<file path="src/rtl/fp_addsub_stream_pkg.sv">
// Shared definitions for the FP add/sub accelerator: register offsets,
// STATUS/CTRL bit positions, mode and bus FSM encodings, STATUS packing.
// Ports: none (package).
package fp_addsub_stream_pkg;

  // Register offsets within the decoded window
  localparam logic [7:0] OFF_OPA    = 8'h00;
  localparam logic [7:0] OFF_OPB    = 8'h04;
  localparam logic [7:0] OFF_RESULT = 8'h08;
  localparam logic [7:0] OFF_STATUS = 8'h0C;
  localparam logic [7:0] OFF_CTRL   = 8'h10;

  // STATUS bit positions
  localparam int STS_NONEMPTY = 0;
  localparam int STS_FULL     = 1;
  localparam int STS_BUSY     = 2;
  localparam int STS_ERR      = 3;
  localparam int STS_CNT_LSB  = 8;
  localparam int STS_INF_LSB  = 16;
  localparam int STS_FIELD_W  = 5;

  // CTRL bit positions
  localparam int CTRL_MODE  = 0;
  localparam int CTRL_CLEAR = 1;

  typedef enum logic {
    MODE_ADD = 1'b0,
    MODE_SUB = 1'b1
  } mode_e;

  typedef enum logic [2:0] {
    S_IDLE,
    S_RESP,
    S_STALL_ISSUE,
    S_STALL_READ,
    S_STALL_CLEAR
  } state_e;

  function automatic logic [31:0] pack_status(
    input logic                   nonempty,
    input logic                   full,
    input logic                   busy,
    input logic                   err,
    input logic [STS_FIELD_W-1:0] cnt,
    input logic [STS_FIELD_W-1:0] inf
  );
    logic [31:0] s;
    s = '0;
    s[STS_NONEMPTY] = nonempty;
    s[STS_FULL]     = full;
    s[STS_BUSY]     = busy;
    s[STS_ERR]      = err;
    s[STS_CNT_LSB +: STS_FIELD_W] = cnt;
    s[STS_INF_LSB +: STS_FIELD_W] = inf;
    return s;
  endfunction

endpackage

</file>
<file path="src/rtl/fp_addsub_stream_if.sv">
// Device-bus request/response bundle for the FP add/sub accelerator.
// Ports: en_i/we_i/addr_i/data_i driven by the master; ready_o/data_o by the slave.
// Master holds a request until ready_o; ready_o is a one-cycle completion pulse.
interface fp_addsub_stream_if #(
  parameter int XLEN = 32
);
  logic            en_i;
  logic            we_i;
  logic [XLEN-1:0] addr_i;
  logic [XLEN-1:0] data_i;
  logic            ready_o;
  logic [XLEN-1:0] data_o;

  modport master (output en_i, we_i, addr_i, data_i, input ready_o, data_o);
  modport slave  (input en_i, we_i, addr_i, data_i, output ready_o, data_o);
endinterface

</file>
<file path="src/rtl/FP_ADDSUB.sv">
// Behavioural stand-in for the single-precision adder IP (RNE, denormals flushed to zero).
// Latency: LATENCY cycles from s_axis valid to m_axis valid, fully pipelined.
// Backpressure: none; a result appears whether or not anyone is ready for it.
// Ports: aclk, aresetn, s_axis_a/b (tvalid, tdata), m_axis_result (tvalid, tdata).
module FP_ADDSUB #(
  parameter int LATENCY = 11
) (
  input  logic        aclk,
  input  logic        aresetn,
  input  logic        s_axis_a_tvalid,
  input  logic [31:0] s_axis_a_tdata,
  input  logic        s_axis_b_tvalid,
  input  logic [31:0] s_axis_b_tdata,
  output logic        m_axis_result_tvalid,
  output logic [31:0] m_axis_result_tdata
);

  function automatic logic [31:0] fp_add(input logic [31:0] a, input logic [31:0] b);
    logic [31:0] x, y;
    logic [26:0] mx, my, mb, mask;
    logic [27:0] s;
    logic [24:0] m;
    logic        rnd;
    int          d, e;
    // x is the operand of larger magnitude, so the difference never goes negative
    if (a[30:0] >= b[30:0]) begin x = a; y = b; end
    else                    begin x = b; y = a; end
    if (x[30:23] == 8'hFF) return x;
    if (x[30:23] == 8'h00) return 32'h0;
    if (y[30:23] == 8'h00) return x;
    mx = {1'b1, x[22:0], 3'b000};
    my = {1'b1, y[22:0], 3'b000};
    d  = int'(x[30:23]) - int'(y[30:23]);
    if (d > 26) begin
      mb = 27'd1;
    end else begin
      mask = (27'd1 << d) - 27'd1;
      mb   = (my >> d) | {26'd0, |(my & mask)};
    end
    if (x[31] == y[31]) s = {1'b0, mx} + {1'b0, mb};
    else                s = {1'b0, mx} - {1'b0, mb};
    if (s == 28'd0) return 32'h0;
    e = int'(x[30:23]);
    if (s[27]) begin
      s = {1'b0, s[27:2], s[1] | s[0]};
      e = e + 1;
    end else begin
      for (int i = 0; i < 26; i++) begin
        if (!s[26]) begin
          s = s << 1;
          e = e - 1;
        end
      end
    end
    rnd = s[2] & (s[1] | s[0] | s[3]);
    m   = {1'b0, s[26:3]} + {24'd0, rnd};
    if (m[24]) begin
      m = m >> 1;
      e = e + 1;
    end
    if (e >= 255) return {x[31], 8'hFF, 23'd0};
    if (e <= 0)   return {x[31], 31'd0};
    return {x[31], e[7:0], m[22:0]};
  endfunction

  logic [31:0]        r_dat [LATENCY];
  logic [LATENCY-1:0] r_vld;

  always_ff @(posedge aclk) begin
    if (!aresetn) r_vld <= '0;
    else          r_vld <= {r_vld[LATENCY-2:0], s_axis_a_tvalid & s_axis_b_tvalid};
  end

  always_ff @(posedge aclk) begin
    r_dat[0] <= fp_add(s_axis_a_tdata, s_axis_b_tdata);
    for (int i = 1; i < LATENCY; i++) r_dat[i] <= r_dat[i-1];
  end

  assign m_axis_result_tvalid = r_vld[LATENCY-1];
  assign m_axis_result_tdata  = r_dat[LATENCY-1];

endmodule

</file>
<file path="src/rtl/fp_result_fifo.sv">
// Synchronous result FIFO with flush; push and pop together are allowed even when full.
// Latency: pushed data visible at the head the cycle after the push edge.
// Backpressure: push is dropped when full without a pop; pop is ignored when empty.
// Ports: i_clk, i_rst, i_push/i_push_dat, i_pop, i_flush, o_head_dat, o_full, o_empty, o_count.
module fp_result_fifo #(
  parameter int WIDTH = 32,
  parameter int DEPTH = 4
) (
  input  logic                     i_clk,
  input  logic                     i_rst,
  input  logic                     i_push,
  input  logic [WIDTH-1:0]         i_push_dat,
  input  logic                     i_pop,
  input  logic                     i_flush,
  output logic [WIDTH-1:0]         o_head_dat,
  output logic                     o_full,
  output logic                     o_empty,
  output logic [$clog2(DEPTH):0]   o_count
);
  localparam int AW = $clog2(DEPTH);

  logic [WIDTH-1:0] r_mem [DEPTH];
  logic [AW-1:0]    r_wr_ptr;
  logic [AW-1:0]    r_rd_ptr;
  logic [AW:0]      r_count;
  logic             w_push;
  logic             w_pop;

  assign o_empty    = (r_count == '0);
  assign o_full     = (r_count == (AW+1)'(DEPTH));
  assign o_count    = r_count;
  assign o_head_dat = r_mem[r_rd_ptr];

  assign w_pop  = i_pop && !o_empty;
  // A pop in the same cycle frees the slot, so a full FIFO can still accept.
  assign w_push = i_push && (!o_full || w_pop);

  always_ff @(posedge i_clk) begin
    if (i_rst || i_flush) begin
      r_wr_ptr <= '0;
      r_rd_ptr <= '0;
      r_count  <= '0;
    end else begin
      if (w_push) r_wr_ptr <= r_wr_ptr + 1'b1;
      if (w_pop)  r_rd_ptr <= r_rd_ptr + 1'b1;
      unique case ({w_push, w_pop})
        2'b10:   r_count <= r_count + 1'b1;
        2'b01:   r_count <= r_count - 1'b1;
        default: r_count <= r_count;
      endcase
    end
  end

  always_ff @(posedge i_clk) begin
    if (w_push && !i_flush) r_mem[r_wr_ptr] <= i_push_dat;
  end

endmodule

</file>
<file path="src/rtl/fp_addsub_stream.sv">
// Memory-mapped FP32 add/sub accelerator: OPA/OPB writes issue to a pipelined core, results queue for RESULT reads.
// Latency: ready_o one cycle after an unstalled request; OPB accept to STATUS nonempty is CORE_LAT+2 cycles.
// Backpressure: OPB stalls without a result credit, RESULT stalls while a result is in flight, clear stalls until drained.
// Ports: clk_i, rst_i (sync, active-high), bus (slave side of fp_addsub_stream_if).
module fp_addsub_stream
  import fp_addsub_stream_pkg::*;
#(
  parameter int              XLEN      = 32,
  parameter logic [XLEN-1:0] BASE_ADDR = 32'hC400_0000,
  parameter int              RES_DEPTH = 4,
  parameter int              CORE_LAT  = 11
) (
  input  logic              clk_i,
  input  logic              rst_i,
  fp_addsub_stream_if.slave bus
);
  localparam int CW = $clog2(RES_DEPTH) + 1;

  state_e            r_state, w_state_nxt;
  logic              r_ready;
  logic [XLEN-1:0]   r_data;
  mode_e             r_mode;
  logic [XLEN-1:0]   r_a;
  logic              r_a_loaded;
  logic              r_err;
  logic [4:0]        r_inflight;
  logic              r_issue_vld;
  logic [XLEN-1:0]   r_issue_a;
  logic [XLEN-1:0]   r_issue_b;

  logic              w_resp, w_issue, w_pop, w_clear, w_set_err, w_load_a, w_mode_wr;
  logic [XLEN-1:0]   w_rdata;
  logic              w_in_win;
  logic [7:0]        w_off;
  logic              w_credit;
  logic              w_core_vld, w_core_done;
  logic [31:0]       w_core_dat;
  logic [XLEN-1:0]   w_head;
  logic              w_full, w_empty;
  logic [CW-1:0]     w_fifo_count;
  logic [XLEN-1:0]   w_status;

  assign w_in_win = (bus.addr_i[XLEN-1:8] == BASE_ADDR[XLEN-1:8]);
  assign w_off    = bus.addr_i[7:0];
  // Every in-flight op already owns a FIFO slot, so the FIFO can never overflow.
  assign w_credit = (6'(r_inflight) + 6'(w_fifo_count)) < 6'(RES_DEPTH);
  // Results landing after a reset find in_flight=0 and are dropped.
  assign w_core_done = w_core_vld && (r_inflight != '0);
  assign w_status = pack_status(!w_empty, w_full, r_inflight != '0, r_err,
                                5'(w_fifo_count), r_inflight);

  // Stall states re-decode the live request each cycle; the master holds it stable.
  // A master that drops en_i while stalled withdraws the request.
  always_comb begin
    w_state_nxt = r_state;
    w_resp      = 1'b0;
    w_rdata     = '0;
    w_issue     = 1'b0;
    w_pop       = 1'b0;
    w_clear     = 1'b0;
    w_set_err   = 1'b0;
    w_load_a    = 1'b0;
    w_mode_wr   = 1'b0;
    if (r_state == S_RESP) begin
      w_state_nxt = S_IDLE;
    end else if (!bus.en_i) begin
      w_state_nxt = S_IDLE;
    end else if (!w_in_win) begin
      w_resp = 1'b1;
    end else begin
      unique case (w_off)
        OFF_OPA: begin
          w_load_a = bus.we_i;
          w_resp   = 1'b1;
        end
        OFF_OPB: begin
          if (!bus.we_i) begin
            w_resp = 1'b1;
          end else if (!r_a_loaded) begin
            w_set_err = 1'b1;
            w_resp    = 1'b1;
          end else if (w_credit) begin
            w_issue = 1'b1;
            w_resp  = 1'b1;
          end else begin
            w_state_nxt = S_STALL_ISSUE;
          end
        end
        OFF_RESULT: begin
          if (bus.we_i) begin
            w_resp = 1'b1;
          end else if (!w_empty) begin
            w_pop   = 1'b1;
            w_rdata = w_head;
            w_resp  = 1'b1;
          end else if (r_inflight != '0) begin
            w_state_nxt = S_STALL_READ;
          end else begin
            w_set_err = 1'b1;
            w_resp    = 1'b1;
          end
        end
        OFF_STATUS: begin
          if (!bus.we_i) w_rdata = w_status;
          w_resp = 1'b1;
        end
        OFF_CTRL: begin
          if (!bus.we_i) begin
            w_rdata[CTRL_MODE] = r_mode;
            w_resp             = 1'b1;
          end else if (!bus.data_i[CTRL_CLEAR]) begin
            w_mode_wr = 1'b1;
            w_resp    = 1'b1;
          end else if (r_inflight == '0) begin
            w_clear   = 1'b1;
            w_mode_wr = 1'b1;
            w_resp    = 1'b1;
          end else begin
            w_state_nxt = S_STALL_CLEAR;
          end
        end
        default: w_resp = 1'b1;
      endcase
      if (w_resp) w_state_nxt = S_RESP;
    end
  end

  always_ff @(posedge clk_i) begin
    if (rst_i) begin
      r_state     <= S_IDLE;
      r_ready     <= 1'b0;
      r_data      <= '0;
      r_mode      <= MODE_ADD;
      r_a         <= '0;
      r_a_loaded  <= 1'b0;
      r_err       <= 1'b0;
      r_inflight  <= '0;
      r_issue_vld <= 1'b0;
      r_issue_a   <= '0;
      r_issue_b   <= '0;
    end else begin
      r_state     <= w_state_nxt;
      r_ready     <= w_resp;
      r_data      <= w_resp ? w_rdata : '0;
      r_issue_vld <= w_issue;
      if (w_issue) begin
        r_issue_a <= r_a;
        // Subtract is an add with B's sign flipped
        r_issue_b <= {bus.data_i[XLEN-1] ^ (r_mode == MODE_SUB), bus.data_i[XLEN-2:0]};
      end
      if (w_load_a) begin
        r_a        <= bus.data_i;
        r_a_loaded <= 1'b1;
      end
      if (w_mode_wr) r_mode <= mode_e'(bus.data_i[CTRL_MODE]);
      if (w_clear) begin
        r_err      <= 1'b0;
        r_a_loaded <= 1'b0;
      end else if (w_set_err) begin
        r_err <= 1'b1;
      end
      unique case ({w_issue, w_core_done})
        2'b10:   r_inflight <= r_inflight + 1'b1;
        2'b01:   r_inflight <= r_inflight - 1'b1;
        default: r_inflight <= r_inflight;
      endcase
    end
  end

  assign bus.ready_o = r_ready;
  assign bus.data_o  = r_data;

  FP_ADDSUB #(
    .LATENCY (CORE_LAT)
  ) u_core (
    .aclk                 (clk_i),
    .aresetn              (!rst_i),
    .s_axis_a_tvalid      (r_issue_vld),
    .s_axis_a_tdata       (r_issue_a),
    .s_axis_b_tvalid      (r_issue_vld),
    .s_axis_b_tdata       (r_issue_b),
    .m_axis_result_tvalid (w_core_vld),
    .m_axis_result_tdata  (w_core_dat)
  );

  fp_result_fifo #(
    .WIDTH (XLEN),
    .DEPTH (RES_DEPTH)
  ) u_fifo (
    .i_clk      (clk_i),
    .i_rst      (rst_i),
    .i_push     (w_core_done),
    .i_push_dat (w_core_dat),
    .i_pop      (w_pop),
    .i_flush    (w_clear),
    .o_head_dat (w_head),
    .o_full     (w_full),
    .o_empty    (w_empty),
    .o_count    (w_fifo_count)
  );

endmodule

</file>
<file path="src/flat_wrapper.sv">
// flat-port wrapper written by rule: the top's interface ports become plain ports
module fp_addsub_stream_flat import fp_addsub_stream_pkg::*;
#(
  parameter int              XLEN      = 32,
  parameter logic [XLEN-1:0] BASE_ADDR = 32'hC400_0000,
  parameter int              RES_DEPTH = 4,
  parameter int              CORE_LAT  = 11
)
  (clk_i, rst_i, bus_en_i, bus_we_i, bus_addr_i, bus_data_i, bus_ready_o, bus_data_o);
  fp_addsub_stream_if #(.XLEN(XLEN)) bus_i ();
  input  logic clk_i;
  input  logic rst_i;
  input wire logic [$bits(bus_i.en_i)-1:0] bus_en_i;
  input wire logic [$bits(bus_i.we_i)-1:0] bus_we_i;
  input wire logic [$bits(bus_i.addr_i)-1:0] bus_addr_i;
  input wire logic [$bits(bus_i.data_i)-1:0] bus_data_i;
  output wire logic [$bits(bus_i.ready_o)-1:0] bus_ready_o;
  output wire logic [$bits(bus_i.data_o)-1:0] bus_data_o;
  assign bus_i.en_i = bus_en_i;
  assign bus_i.we_i = bus_we_i;
  assign bus_i.addr_i = bus_addr_i;
  assign bus_i.data_i = bus_data_i;
  assign bus_ready_o = bus_i.ready_o;
  assign bus_data_o = bus_i.data_o;
  fp_addsub_stream #(.XLEN(XLEN), .BASE_ADDR(BASE_ADDR), .RES_DEPTH(RES_DEPTH), .CORE_LAT(CORE_LAT)) u_core (.clk_i(clk_i), .rst_i(rst_i), .bus(bus_i));
endmodule
</file>
<file path="config.mk">
export PLATFORM = asap7
export DESIGN_NAME = fp_addsub_stream_flat
export DESIGN_NICKNAME = d
export VERILOG_FILES = /design/src/rtl/fp_addsub_stream_pkg.sv /design/src/rtl/fp_addsub_stream_if.sv /design/src/rtl/FP_ADDSUB.sv /design/src/rtl/fp_result_fifo.sv /design/src/rtl/fp_addsub_stream.sv /design/src/flat_wrapper.sv
export SDC_FILE = /design/constraint.sdc
export NUM_CORES = 2
export LEC_CHECK = 0
export ABC_AREA = 1
export BUFFER_PORTS_ARGS = -buffer_cell BUFx2_ASAP7_75t_R
export CORE_AREA = 1 1 54 54.2
export CORNER = WC
export DETAILED_ROUTE_END_ITERATION = 8
export DIE_AREA = 0 0 55 55.2
export HOLD_SLACK_MARGIN = 12.0
export PLACE_DENSITY = 0.49
export SYNTH_ARGS = -nofsm -noshare
export SYNTH_HDL_FRONTEND = slang
export SYNTH_SLANG_ARGS = --single-unit
</file>
<file path="constraint.sdc">
# times in ps, capacitances in fF
create_clock -name clk_i -period 3030 [get_ports clk_i]
set_clock_uncertainty 10 [all_clocks]
set_input_delay 303 -clock clk_i [delete_from_list [all_inputs] [get_ports clk_i]]
set_output_delay 303 -clock clk_i [all_outputs]
set_load 0.5 [all_outputs]
</file>
==> qor.csv <==
stage,metric,value,unit
timing,finalSetupViolations,0,
pwr,leakage,14100,nW
timing,rsz0062_at_grt,true,
floorplan,start_util,24.9,%
finish,utilization,30.7,%
global_routing,grt_pass1_vias,50300,
logic_synthesis,synth_top_area_cell,DFFHQNx1,
logic_synthesis,synth-main-ff-cell,DFFHQNx1,
clock_network,cts_sinks,641,
detailed_routing,vias,54300,
worst_setup_path,path_max_fanout,10,
finish,fin_cells,8339,
pwr,power,0.388,mW
clock_network,htreeDepth,1,
global_routing,grt_overflow,0,
finish,drive_gt1_share,34.6,%
detailed_routing,routed_via_density,6.51,
global_routing,grt_pass1_wl,27100,microns
worst_setup_path,worst-setup-path-type,register to register,
finish,multi_input_area,446,sq um
global_routing,grt_max_degree,87,
detailed_routing,ant_nets,0,
job,cap_viol_max_count,0,
pwr,irDropWorstVdd,0.453,mV
logic_synthesis,syn_avg_cell_area,0.113,sq um
detailed_routing,wl_per_cell,2.13,microns
logic_synthesis,synth_warnings,1,
logic_synthesis,syn-cell-area,699,sq um
finish,area.growth.synth_to_final,23.3,%
placed_design,dpl_worst_slack,-45.0,ps
finish,diodes,0,
worst_setup_path,cp.required,3117,ps
clock_network,clock_path_buffers,3,
pwr,power_density,450,nW/um^2
finish,fillCellCount,13300,
logic_synthesis,ys_seq_area_share,26.7,%
detailed_routing,drt_iter0_drc,835,
logic_synthesis,synth_top_area_share,26.7,%
worst_setup_path,crit_slowest_cell,DFFHQNx1,
finish,final_nets,7795,
timing,finalHoldViolations,0,
clock_network,holdBufCountCts,0,
timing,fmax,333,MHz
logic_synthesis,async_reset_ff_share,0,%
clock_network,cts_buffers,31,
timing,fin_ws,22.5,ps
worst_setup_path,critical-path-max-stage-delay,86,ps
clock_network,root_buffer,BUFx16f,
logic_synthesis,syn_nets,6255,
clock_network,clk_pin_slew_worst_paths,25,ps
floorplan,num_rows,196,
clock_network,clock_latency,129,ps
floorplan,die_area,3040,sq um
worst_setup_path,endpoint_kind,register,
floorplan,num_io_pins,101,
timing,finalCriticalPeriod,3008,ps
finish,design_area,861,sq um
logic_synthesis,ys_top_cells_by_area,"DFFHQNx1 (27%), OAI21x1 (9.9%), NOR2x1 (8.9%)",
placed_design,postPlaceCellArea,821,sq um
worst_setup_path,cpMostUsedCell,OAI21x1,
timing,tightest_slew,272,ps
timing,tns,0,ps
detailed_routing,remaining_drc_errors,0,
placed_design,hpwlAfterDp,14800,microns
detailed_routing,routed_wl,17800,microns
outcome,status,finished clean,
placed_design,place_congestion,0.590,
placed_design,dp.cells,8116,
clock_network,tritoncts,done,
logic_synthesis,synth.distinct_cells,54,
timing,hold_ws,38.0,ps
timing,finalMaxSlewViolations,0,
worst_hold_path,hold_path_class,register to register,
worst_setup_path,start_kind,register,
finish,layout_commonest_cell,BUFx2,
worst_setup_path,cp.arrival,3095,ps
detailed_routing,drt_pass1_iterations,4,
logic_synthesis,synthCells,6185,
floorplan,core,2800,sq um
placed_design,portBuffers,100,
global_routing,grt_usage,6.89,%
timing,max_slew_margin,15.0,%
finish,layout_common_cells,"BUFx2 (1,361), INVx1 (1,109), NOR2x1 (674), DFFHQNx1 (639), OAI21x1 (595)",
logic_synthesis,yosys_register_bits,641,
floorplan,die_w,55,microns
finish,regArea,187,sq um
floorplan,die_h,55.2,microns
timing,min_period_over_period,99.3,%
-- metal layers --
layer / track usage [%] / wire (microns) / part of all wire [%] / vias to the layer above
M4: 0.867 / 860 / 4.8 / 162
M6: 0.00805 / 2 / 0.011 / 2
M7: 0.0327 / 9 / 0.051 / -
M5: 0.484 / 190 / 1.1 / 2
M1: - / - / - / 22800
M3: 15.2 / 9170 / 52 / 1616
M2: 16.5 / 7550 / 42 / 29700
-- cell type report --
type,count,area share (%)
clock buffers,42,1.79
clock inverters,15,0.325
inverters,1195,6.29
multi-input cells,4127,51.8
flip-flops and latches,641,21.7
well taps,590,2.00
repair buffers,1728,16.1
repair inverters,1,0.0102
-- path summary, 6_finish.rpt --
path | startpoint | to | slack [ps] | cells after the start
hold / removal | u_core.u_core.r_dat[1][20]$_DFF_P_ | u_core.u_core.r_dat[2][20]$_DFF_P_ | 38 | 1
setup / recovery | u_core.r_issue_a[30]$_SDFFE_PP0P_ | u_core.u_core.r_dat[0][10]$_DFF_P_ | 22 | 84
hold reg to reg | u_core.u_core.r_dat[1][20]$_DFF_P_ | u_core.u_core.r_dat[2][20]$_DFF_P_ | 38 | 1
setup reg to reg | u_core.r_issue_a[30]$_SDFFE_PP0P_ | u_core.u_core.r_dat[0][10]$_DFF_P_ | 22 | 84
-- cells by family after synthesis --
| kind of cell | share of synthesized area [%] |
|---|---|
| xor gates and xnor gates | 3.68 |
| adders and majority gates | 0.246 |
| buffers and inverters | 10.5 |
| and+or+nand+nor | 29.1 |
| AOI/OAI and AO/OA | 29.7 |
| DFF | 26.7 |
-- registers in the layout, summed over array words and instances, names as in the netlist, 2 cells and up, named ones only --
signal	cells
u_core.u_core.r_dat	352
u_core.u_fifo.o_count	3
u_core.u_fifo.r_wr_ptr	2
u_core.r_state	3
u_core.r_issue_b	32
u_core.bus.data_o	32
u_core.r_inflight	5
u_core.r_issue_a	32
u_core.u_fifo.r_mem	128
u_core.r_a	32
u_core.u_core.r_vld	11
u_core.u_fifo.r_rd_ptr	2
-- Yosys cell counts, types with 38 or more instances --
cell / instances
AND2x2: 222
AND3x1: 140
AO21x1: 460
AOI21x1: 526
BUFx2: 162
DFFHQNx1: 641
INVx1: 1135
NAND2x1: 585
NAND3x1: 142
NOR2x1: 709
NOR3x1: 79
OA211x2: 38
OA21x2: 184
OAI21x1: 595
OR3x1: 45
XOR2x2: 138
-- what timing repair did --
item,in CTS,in global routing
pin swaps,79,191
setup endpoints to repair,27,31
cloned,7,2
gates resized for setup,52,141
setup buffers,51,110
-- report_power, final --
group / internal [mW] / switching (mW)
combinational: 0.00474 / 0.00408
clock: 0.0933 / 0.0695
sequential: 0.201 / 0.000716
total: 0.299 / 0.0743
-- worst max-delay path: cells and delay by family, from the launching register on --
family | cells | cell delay, ps
XOR/XNOR | 8 | 480
flip-flops | 1 | 86
AND/OR/NAND/NOR | 23 | 651
AO/OA/AOI/OAI | 34 | 1029
buffers and inverters | 19 | 681
No activity file was read; power rests on OpenSTA's default activity.
